### config.mk
export PLATFORM = asap7
export DESIGN_NAME = fetch_unit
export DESIGN_NICKNAME = d
export VERILOG_FILES = /design/src/rtl/fetch_unit.sv
export SDC_FILE = /design/constraint.sdc
export NUM_CORES = 1
export LEC_CHECK = 0
export CORE_MARGIN = 2.5
export CORE_UTILIZATION = 55
export CORNER = BC
export CTS_CLUSTER_DIAMETER = 50
export DETAILED_ROUTE_END_ITERATION = 16
export DONT_BUFFER_PORTS = 1
export GPL_TIMING_DRIVEN = 0
export PLACE_DENSITY = 0.79
export SLEW_MARGIN = 20
export SYNTH_ARGS = -nofsm -noshare
export SYNTH_HDL_FRONTEND = slang
export SYNTH_SLANG_ARGS = --single-unit
### constraint.sdc
# times in ps, capacitances in fF
create_clock -name CLK -period 410 [get_ports CLK]
set_input_delay 61.5 -clock CLK [delete_from_list [all_inputs] [get_ports CLK]]
set_output_delay 61.5 -clock CLK [all_outputs]
set_load 1 [all_outputs]
### src/rtl/fetch_unit.sv
// Instruction-fetch stage for the single-cycle LEGv8 core.
// Keeps the 64-bit PC, drives the instruction-memory address straight from
// it, and registers the returned instruction plus its PC into an IF/ID slot
// offered to decode. Unconditional B is resolved here. Taken branches from
// later stages (redirects) and halt requests arrive from downstream.
//
// Handshake (IF/ID slot): out_valid/out_instruction/out_pc form the slot.
// A transfer happens on a rising edge where out_valid && out_ready are both
// high. While out_valid is high and out_ready is low, the slot contents are
// held stable. A redirect in the same cycle cancels the transfer: the slot is
// flushed and it is not counted as delivered.
module fetch_unit #(
  parameter logic [63:0] RESET_PC = 64'h0000,
  parameter int          COUNT_W  = 32
) (
  input  logic               CLK,
  input  logic               RESET,
  output logic [63:0]        imem_address,
  input  logic [31:0]        imem_instruction,
  input  logic               redirect_valid,
  input  logic [63:0]        redirect_target,
  input  logic               halt,
  output logic               out_valid,
  input  logic               out_ready,
  output logic [31:0]        out_instruction,
  output logic [63:0]        out_pc,
  output logic [COUNT_W-1:0] fetch_count,
  output logic               halted,
  output logic [1:0]         state_dbg
);

  // BOOT is a one-cycle settling state after reset; HALTED freezes the PC.
  typedef enum logic [1:0] {
    ST_BOOT   = 2'd0,
    ST_RUN    = 2'd1,
    ST_HALTED = 2'd2
  } state_t;

  // Opcode of the unconditional B instruction (bits 31:26).
  localparam logic [5:0] OP_B = 6'b000101;

  state_t      state;
  state_t      state_nxt;
  logic [63:0] pc;
  logic [63:0] next_pc;
  logic [63:0] b_offset;
  logic [63:0] redirect_pc;
  logic        is_b;
  logic        redirect_take;
  logic        slot_load;
  logic        slot_accept;

  // PC register is the memory address; no extra logic in between.
  assign imem_address = pc;
  assign state_dbg    = state;

  // State register.
  always_ff @(posedge CLK or posedge RESET) begin
    if (RESET) begin
      state <= ST_BOOT;
    end else begin
      state <= state_nxt;
    end
  end

  // Next-state logic: BOOT always leaves after one cycle; a redirect without
  // halt is the only way out of HALTED.
  always_comb begin
    state_nxt = state;
    case (state)
      ST_BOOT:   state_nxt = halt ? ST_HALTED : ST_RUN;
      ST_RUN:    if (halt) state_nxt = ST_HALTED;
      ST_HALTED: if (redirect_valid && !halt) state_nxt = ST_RUN;
      default:   state_nxt = ST_BOOT;
    endcase
  end

  // Output/control decode: load, accept and redirect qualifiers for this cycle.
  always_comb begin
    halted        = (state == ST_HALTED);
    // Redirects are ignored during BOOT; nothing can be in flight yet.
    redirect_take = redirect_valid && (state != ST_BOOT);
    // A load needs RUN, no flush, and a slot that is empty or draining now.
    slot_load     = (state == ST_RUN) && !redirect_valid &&
                    (!out_valid || out_ready);
    // Delivered to decode; a concurrent redirect cancels the delivery.
    slot_accept   = out_valid && out_ready && !redirect_valid;
  end

  // Branch-offset decode and next sequential/branch PC (modulo 2^64).
  always_comb begin
    is_b        = (imem_instruction[31:26] == OP_B);
    b_offset    = {{36{imem_instruction[25]}}, imem_instruction[25:0], 2'b00};
    next_pc     = pc + (is_b ? b_offset : 64'd4);
    // Instructions are word aligned, so the two low target bits are dropped.
    redirect_pc = redirect_target & ~64'd3;
  end

  // Program counter: redirect wins, otherwise advance on every slot load.
  always_ff @(posedge CLK or posedge RESET) begin
    if (RESET) begin
      pc <= RESET_PC;
    end else if (redirect_take) begin
      pc <= redirect_pc;
    end else if (slot_load) begin
      pc <= next_pc;
    end
  end

  // IF/ID slot: flush on redirect, fill on load, empty on accept-without-load.
  always_ff @(posedge CLK or posedge RESET) begin
    if (RESET) begin
      out_valid       <= 1'b0;
      out_instruction <= 32'd0;
      out_pc          <= 64'd0;
    end else if (redirect_take) begin
      out_valid <= 1'b0;
    end else if (slot_load) begin
      out_valid       <= 1'b1;
      out_instruction <= imem_instruction;
      out_pc          <= pc;
    end else if (slot_accept) begin
      out_valid <= 1'b0;
    end
  end

  // Delivered-instruction counter; wraps naturally at 2^COUNT_W.
  always_ff @(posedge CLK or posedge RESET) begin
    if (RESET) begin
      fetch_count <= '0;
    end else if (slot_accept) begin
      fetch_count <= fetch_count + COUNT_W'(1);
    end
  end

endmodule

==> flow_summary_export.csv, run 1 <==
group,metric,value,unit
worst_setup_path,endpoint_kind,"register",
clock_tree,cts_tree,"built",
detailed_routing,wl,7370,um
yosys,synth_cell_types,40,
timing,post-route-period-util,0.981,
worst_setup_path,worstSetupPathType,"reg -> reg",
final_layout,diodes,0,
timing,holdWs,3.93,ps
timing,rsz0062_at_grt,"no",
clock_tree,cts_buffers,17,
yosys,synth_top_area_share,0.309,
detailed_routing,via_per_inst,8.56,
timing,slew_viol_final,0,
yosys,seq_area_frac_synth,0.309,
detailed_routing,ant_nets,0,
floorplanning,initial_core_util,0.562,
placement,hpwl,5890,um
yosys,synth_ff_type,"DFFASRHQNx1",
worst_setup_path,endpoint,"fetch_count[30]",
final_layout,area_growth,10.3,%
detailed_routing,post_drt_wl_per_cell,3.21,um
run_status,status,"completed",
timing,fmax,2490,MHz
final_layout,nFillCells,2232,
yosys,postSynthCellCount,1853,
floorplanning,dieWidth,25.6,um
detailed_routing,dr.pass1.iters,4,
timing,final-hold-violation-count,0,
detailed_routing,drtIter0Drc,515,
global_route,groute.usage.overall,0.131,
yosys,synth.area.top_cells,"DFFASRHQNx1 31%, XNOR2x2 7.3%, OA21x2 5.8%, AND2x2 5.0%, AO21x1 4.7%",
yosys,netlist_area,234,um2
detailed_routing,dr_total_vias,19600,
floorplanning,die_y,25.6,um
pwr,p_leak,0.147,uW
worst_setup_path,rrSetupSlack,8,ps
global_route,grt_pass1_vias,17000,
global_route,grt_pass1_wl,10400,um
yosys,ys_warn_count,1,
worst_setup_path,required,467,ps
clock_tree,path_clk_slew,16,ps
yosys,async_reset_ff_frac,1.00,
pwr,powerDensity,10700,mW/mm2
final_layout,fin_nets,2232,
worst_setup_path,critPathMaxFanout,4,
detailed_routing,drc_errors,0,
worst_setup_path,rr_worst_depth,11,
placement,dp.cells,2198,
floorplanning,ios,297,
final_layout,fin_cells,2294,
floorplanning,die_area,657,um2
clock_tree,clock_path_buffers,2,
worst_setup_path,worstSetupStartpoint,"fetch_count[3]",
floorplanning,core_area,417,um2
clock_tree,cts-root-buf,"BUFx4",
yosys,synth_area_per_cell,0.126,um2
timing,fin_skew,8.09,ps
yosys,yosys.area.top_type,"DFFASRHQNx1",
clock_tree,cts.sinks,191,
floorplanning,row_count,75,
timing,setup_viol,0,
placement,io_buffer_count,0,
timing,period_needed,402,ps
global_route,grt_max_degree,68,
global_route,gr-total-overflow,0,
job,max_cap_violations,0,
worst_setup_path,reg2reg_from,"fetch_count[3]",
min_path,hp-class,"in -> reg",
worst_setup_path,cp.arrival,459,ps
placement,gp_congestion,0.655,
final_layout,drive_gt1_frac,0.370,
clock_tree,htree_levels,4,
timing,relSlewSlack,0.426,
placement,dpl-instance-area,248,um2
pwr,vdd_ir_drop_max,5.52,mV
clock_tree,clock_latency,72,ps
worst_setup_path,critPathLaunchType,"register",
yosys,ys_ff_latch,191,
worst_setup_path,reg2reg_to,"fetch_count[30]",
final_layout,stdcell_area,259,um2
timing,worstMarginPinSlew,184,ps
-- kinds of logic (layout without fill, tap and decap cells) --
family | count (synthesis) | in the layout | share of synthesized area
AOI/OAI and AO/OA | 587 | 587 | 0.298
and+or+nand+nor | 578 | 578 | 0.225
buffers and inverters | 378 | 476 | 0.0890
DFF | 191 | 191 | 0.309
adders and majority gates | 7 | 7 | 0.00392
xor gates and xnor gates | 110 | 110 | 0.0754
other | 2 | 195 | 0.000373
-- through the flow --
step	setup WS, ps	utilization	power [uW]	setup TNS [ps]
after floorplan	25.2	-	2000	0
after CTS	2.27	0.618	2760	0
final	7.96	0.621	2760	0
after global routing	0.874	0.621	2850	0
after global placement	-4.49	0.593	2170	-4.49
after detailed placement	-5.34	0.595	2180	-5.34
-- critical path, stage by stage, from the launching register on --
cell and delay (ps):
DFFASRHQNx1 45, OR4x1 30, OR4x2 39, OR5x1 40, OR2x2 23, OR5x1 38, OR4x1 32, OR4x1 35
OR3x1 31, OR2x2 24, OR4x1 28, XNOR2x2 21
-- worst min path at each step --
| stage | endpoint | slack [ps] | from | cells after the start |
|---|---|---|---|---|
| 2_1_floorplan | out_pc[58] | 38 | out_pc[58] | 1 |
| 3_3_place_gp | out_pc[27] | 39 | out_pc[27] | 1 |
| 3_5_place_dp | out_pc[61] | 40 | out_pc[61] | 1 |
| 4_1_cts | imem_address[3] | 0.3 | redirect_target[3] | 2 |
| 5_1_grt | out_instruction[2] | 0.1 | imem_instruction[2] | 2 |
| 6_report | imem_address[25] | 4 | redirect_target[25] | 2 |
-- power breakdown --
part           internal [uW]  total [uW]  leakage, uW  switching [uW]
clock network            264         569      0.00443             305
logic                    512        1180        0.120             671
registers                907        1010       0.0226             105
-- synthesized netlist by cell type (12+ instances only) --
cell type / number
OR3x1: 58
AOI211x1: 12
AND2x2: 134
OR4x1: 22
DFFASRHQNx1: 191
AOI22x1: 18
AO211x2: 14
NOR2x1: 59
BUFx2: 145
AO21x1: 127
AO32x1: 30
AOI21x1: 45
OA21x2: 133
AO22x1: 55
AND5x1: 12
INVx1: 231
OAI21x1: 63
OR2x2: 79
XNOR2x2: 107
AO222x2: 13
OA211x2: 39
NAND2x1: 119
AND3x1: 38
AND4x1: 40
-- cells in the final DEF (no fill, tap or decap), drive strengths merged, types with 39 or more instances in the layout --
cell,synthesis,final
AOI21,45,45
TIEHI,1,191
AO21,127,127
INV,231,240
OR3,58,58
BUF,147,231
OA21,133,133
OAI21,63,63
DFFASRHQN,191,191
XNOR2,108,108
AND4,40,40
AO22,55,55
NOR2,59,59
OA211,39,39
AND2,134,134
OR2,79,79
NAND2,119,119
-- per-layer routing --
layer  wire [um]  vias up  global-route usage
M1             -     6725                   -
M2          2140    10600               0.261
M3          3400     1934               0.256
M4          1340      344              0.0750
M5           484        6              0.0509
M6             4        2                   0
M7             0        -                   0
-- registers in the layout, summed over array words and instances, names as in the netlist --
register         cells
imem_address        62
out_valid            1
out_pc              62
fetch_count         32
out_instruction     32
state_dbg            2
-- repair_timing --
item / CTS / global route
hold buffers: 48 / 11
resized for setup: 0 / 1
setup buffers: 2 / 3
hold endpoints to repair: 107 / 13
pin swaps: 0 / 4
endpoints found under the setup margin: 2 / 3
-- cell type report --
| cell class | count | area, um2 | share of cell area |
|---|---|---|---|
| Multi-Input combinational cell | 1282 | 141 | 0.545 |
| Sequential cell | 191 | 72.4 | 0.280 |
| Buffer | 147 | 10.8 | 0.0416 |
| Inverter | 231 | 10.2 | 0.0393 |
| Tie cell | 195 | 8.53 | 0.0330 |
| Timing Repair Buffer | 66 | 5.38 | 0.0208 |
| Tap cell | 150 | 4.37 | 0.0169 |
| Clock buffer | 18 | 3.44 | 0.0133 |
| Clock inverter | 14 | 2.52 | 0.00976 |
No activity file was read; power rests on OpenSTA's default activity.
==> run 2, diff against run 1 <==
- PLACE_DENSITY: 0.79 -> 0.76
- clock period: 410 -> 380 ps (I/O delays scaled with it)
==> flow_summary_export.csv, run 2 (synthesized netlist as in run 1, its figures left out) <==
group,metric,value,unit
clock_tree,cts-root-buf,"BUFx4",
timing,rsz0062_at_grt,"no",
detailed_routing,post_drt_wl_per_cell,3.21,um
worst_setup_path,cp.arrival,433,ps
clock_tree,cts_buffers,17,
timing,post-route-period-util,0.991,
min_path,whs_endpoint,"imem_address[27]",
detailed_routing,wl,7460,um
min_path,min_from,"redirect_target[27]",
pwr,powerDensity,11600,mW/mm2
placement,dpl_worst_slack,-29.7,ps
final_layout,diodes,0,
timing,relSlewSlack,0.446,
placement,hpwl,5940,um
final_layout,fin_util,0.628,
job,max_cap_violations,0,
detailed_routing,dr.pass1.iters,4,
pwr,p_leak,0.149,uW
timing,fin_ws,3.47,ps
worst_setup_path,worstSetupPathType,"reg -> reg",
worst_setup_path,critPathMaxStageDelay,46,ps
min_path,min_path_cells,2,
placement,dpl-instance-area,248,um2
global_route,grt_pass1_vias,17300,
detailed_routing,ant_nets,0,
floorplanning,initial_core_util,0.562,
placement,io_buffer_count,0,
floorplanning,core_area,417,um2
final_layout,layout_commonest_cell,"BUFx2",
global_route,grt_pass1_wl,10500,um
global_route,gr-total-overflow,0,
final_layout,drive_gt1_frac,0.378,
worst_setup_path,cp_num_buf_inv,0,
clock_tree,cts_tree,"built",
global_route,groute.usage.overall,0.132,
floorplanning,ios,297,
timing,fin_skew,6.19,ps
timing,fmax,2660,MHz
timing,holdWs,3.76,ps
detailed_routing,via_per_inst,8.52,
worst_setup_path,rrSetupSlack,3,ps
worst_setup_path,reg2reg_from,"fetch_count[1]",
worst_setup_path,rr_worst_depth,11,
worst_setup_path,critPathLaunchType,"register",
floorplanning,die_y,25.6,um
timing,setup_tns,0,ps
timing,final-hold-violation-count,0,
timing,worstMarginPinSlew,177,ps
clock_tree,path_clk_slew,17,ps
run_status,status,"completed",
min_path,hp-class,"in -> reg",
clock_tree,clock_latency,71,ps
worst_setup_path,required,436,ps
final_layout,area_growth,11.6,%
worst_setup_path,critPathSlowestCell,"DFFASRHQNx1",
floorplanning,dieWidth,25.6,um
worst_setup_path,reg2reg_to,"fetch_count[30]",
clock_tree,cts.sinks,191,
floorplanning,row_count,75,
worst_setup_path,critPathMaxFanout,4,
worst_setup_path,endpoint_kind,"register",
final_layout,stdcell_area,262,um2
global_route,grt_max_degree,72,
clock_tree,htree_levels,4,
clock_tree,post_cts_resized,0,
timing,slew_viol_final,0,
pwr,vdd_ir_drop_max,4.87,mV
detailed_routing,dr_total_vias,19800,
timing,setup_viol,0,
worst_setup_path,critical_path.cell_chain,"OR4x1 > OR4x1 > OR5x1 > OR2x2 > OR5x1 > OR4x1 > OR4x1 > OR3x1 > OR2x2 > OR4x1 > XNOR2x2",
placement,gp_congestion,0.661,
worst_setup_path,crit_top_cell,"OR4x1",
detailed_routing,drtIter0Drc,576,
final_layout,final_cell_mix,"231 x BUFx2, 230 x INVx1, 191 x DFFASRHQNx1, 191 x TIEHIx1, 134 x AND2x2",
floorplanning,die_area,657,um2
final_layout,fin_nets,2263,
detailed_routing,drc_errors,0,
clock_tree,clock_path_buffers,2,
worst_setup_path,crit_family,"simple AND/OR/NAND/NOR gates",
timing,period_needed,377,ps
[run 2: power by group]
group	switching (uW)	internal, uW	total [uW]
combinational	726	559	1280
clock	346	303	649
sequential	115	978	1090
total	1190	1840	3030
[run 2: worst reg2reg max path, stage delays in order, from the launching register on]
cell	delay, ps
DFFASRHQNx1	46
OR4x1	28
OR4x1	29
OR5x1	38
OR2x2	22
OR5x1	38
OR4x1	34
OR4x1	29
OR3x1	26
OR2x2	23
OR4x1	29
XNOR2x2	22
[run 2: what timing repair did]
action	CTS	global route
setup endpoints to repair	3	3
pin swaps	2	8
hold buffers	76	10
hold endpoints to repair	120	10
setup buffers	5	4
[run 2: metal layers]
metal	GRT usage	share of wire	wire, um
M6	0	0	0
M7	0	0.00013	1
M2	0.270	0.31	2280
M4	0.0718	0.17	1260
M3	0.258	0.46	3440
M5	0.0507	0.064	481
[run 2: worst max-delay path by stage]
stage                            end  cells past startpoint  slack [ps]                  from
floorplan            fetch_count[30]                     11           2        fetch_count[1]
global placement    imem_address[61]                     12         -29  imem_instruction[29]
detailed placement  imem_address[61]                     12         -30  imem_instruction[29]
CTS                  fetch_count[30]                     11           3        fetch_count[3]
global route         fetch_count[31]                     11         0.3        fetch_count[2]
finish               fetch_count[30]                     11           3        fetch_count[1]
[run 2: stage by stage]
| step | power, uW | cells |
|---|---|---|
| final | 3030 | 2325 |
| after floorplan | 2160 | 2046 |
| after detailed placement | 2350 | 2198 |
| after global routing | 3120 | 2325 |
| after global placement | 2340 | 2196 |
| after CTS | 3020 | 2311 |
[run 2: layout make-up]
cell class	instances	area (um2)
fillers	2269	155
well taps	150	4.37
plain buffers	147	10.8
inverters	231	10.2
tie cells	195	8.53
repair buffers	97	7.70
clock inverters	14	3.02
flip-flops and latches	191	72.4
clock buffers	18	3.60
multi-input cells	1282	141
==> run 3, diff against run 2 <==
- CELL_PAD_IN_SITES_DETAIL_PLACEMENT: not set -> 2
- CELL_PAD_IN_SITES_GLOBAL_PLACEMENT: not set -> 2
- CORE_UTILIZATION: 55 -> 42
- PLACE_DENSITY: 0.76 -> 0.87
==> flow_summary_export.csv, run 3 (synthesized netlist as in run 1, its figures left out) <==
group,metric,value,unit
detailed_routing,wl_m2,2930,um
floorplanning,initial_core_util,0.429,
detailed_routing,via_per_inst,8.60,
detailed_routing,dr_wl_m4,1100,um
final_layout,nFillCells,3660,
run_status,status,"completed",
global_route,gr-total-overflow,0,
clock_tree,path_clk_slew,12,ps
detailed_routing,ant_nets,0,
clock_tree,clock_path_buffers,2,
final_layout,final_cell_mix,"230 x INVx1, 213 x BUFx2, 191 x DFFASRHQNx1, 191 x TIEHIx1, 134 x AND2x2",
clock_tree,cts.sinks,191,
final_layout,diodes,0,
final_layout,multiInputGateArea,141,um2
placement,gp_congestion,0.630,
pwr,p_sw,1200,uW
final_layout,fin_util,0.479,
floorplanning,ios,297,
pwr,p_sw_frac,0.375,
pwr,p_clk_frac,0.254,
timing,worstMarginPinSlew,137,ps
global_route,grt_pass1_vias,18200,
global_route,grt_pass1_wl,12000,um
worst_setup_path,endpoint_kind,"register",
detailed_routing,drtIter0Drc,462,
detailed_routing,dr_total_vias,20000,
timing,slew_viol_final,0,
worst_setup_path,cp.arrival,428,ps
timing,rsz0062_at_grt,"yes",
timing,final-hold-violation-count,0,
placement,dp.cells,2221,
timing,fin_skew,23.5,ps
job,max_cap_violations,0,
min_path,min_path_cells,3,
floorplanning,die_area,819,um2
pwr,p_leak,0.151,uW
timing,period_needed,376,ps
detailed_routing,wl,8640,um
global_route,grt_max_degree,65,
worst_setup_path,required,432,ps
pwr,powerDensity,12300,mW/mm2
final_layout,fin_cells,2330,
clock_tree,cts_tree,"built",
pwr,internal_power,2010,uW
final_layout,drive_gt1_frac,0.374,
final_layout,area_growth,11.8,%
timing,post-route-period-util,0.989,
final_layout,fin_nets,2247,
detailed_routing,drc_errors,0,
floorplanning,row_count,86,
pwr,share_seq_of_total_power,0.342,
worst_setup_path,rr_worst_depth,11,
floorplanning,die_y,28.6,um
final_layout,register_area,72.4,um2
pwr,combPwrFrac,0.405,
detailed_routing,wl_m3,4220,um
detailed_routing,dr.pass1.iters,4,
worst_setup_path,critPathMaxFanout,4,
global_route,groute.usage.overall,0.122,
placement,hpwl,6870,um
timing,setup_viol,0,
clock_tree,cts_buffers,17,
timing,relSlewSlack,0.571,
floorplanning,dieWidth,28.6,um
worst_setup_path,worstSetupPathType,"reg -> reg",
detailed_routing,post_drt_wl_per_cell,3.71,um
floorplanning,core_area,547,um2
worst_setup_path,critPathLaunchType,"register",
worst_setup_path,rrSetupSlack,4,ps
timing,holdWs,2.30,ps
final_layout,layout_commonest_cell,"INVx1",
clock_tree,cts-root-buf,"BUFx8",
clock_tree,clock_latency,79,ps
pwr,vdd_ir_drop_max,3.92,mV
min_path,hp-class,"in -> reg",
clock_tree,htree_levels,4,
placement,io_buffer_count,0,
timing,fmax,2660,MHz
[run 3: critical path: stages (launching register included)]
cell	delay, ps
DFFASRHQNx1	43
OR4x1	28
OR4x1	30
OR5x1	38
OR2x2	20
OR5x1	37
OR4x1	29
OR4x1	28
OR3x2	28
OR2x2	21
OR5x1	37
XNOR2x1	10
[run 3: through the flow]
stage	setup slack (ps)	area, um2	power, uW	setup TNS, ps
finish	4.21	262	3210	0
global route	-2.31	262	3320	-2.79
CTS	0.0759	260	3210	0
detailed placement	-45.6	249	2380	-613
global placement	-47.4	248	2360	-567
floorplan	2.15	243	2160	0
[run 3: final cells by class]
type / count / area share
tie: 195 / 0.0326
inverter: 231 / 0.0388
tap: 172 / 0.0191
clock buffer: 21 / 0.0228
sequential: 191 / 0.276
buffer: 147 / 0.0411
timing repair buffer: 81 / 0.0260
clock inverter: 10 / 0.00512
multi-input combinational: 1282 / 0.538
[run 3: worst paths after layout]
path | startpoint | endpoint
setup / recovery | fetch_count[3] | fetch_count[31]
hold / removal | out_ready | out_valid
setup reg to reg | fetch_count[3] | fetch_count[31]
hold reg to reg | out_pc[57] | out_pc[57]
max in group asynchronous | RESET | out_pc[59]
min in group asynchronous | RESET | fetch_count[21]
[run 3: repair_timing]
item,in CTS,in global routing
gates resized for setup,1,1
endpoints found under the hold margin,73,23
pin swaps,4,10
setup buffers,7,4
setup endpoints to repair,5,4
hold buffers,44,23
[run 3: power by group through the flow]
stage                     Sequential (uW)  Clock [uW]  Combinational [uW]
after floorplan                      1100           0                1060
after CTS                            1100         818                1300
after global placement               1120           0                1240
after global routing                 1110         850                1360
final                                1100         816                1300
after detailed placement             1120           0                1270
[run 3: layer usage]
layer  GRT usage  share of wire  vias to the layer above
M7             0              0                        -
M6             0         0.0010                        0
M5        0.0372          0.045                        6
M4        0.0543           0.13                      300
M3         0.250           0.49                     1567
M2         0.250           0.34                    11400
M1             -              -                     6754
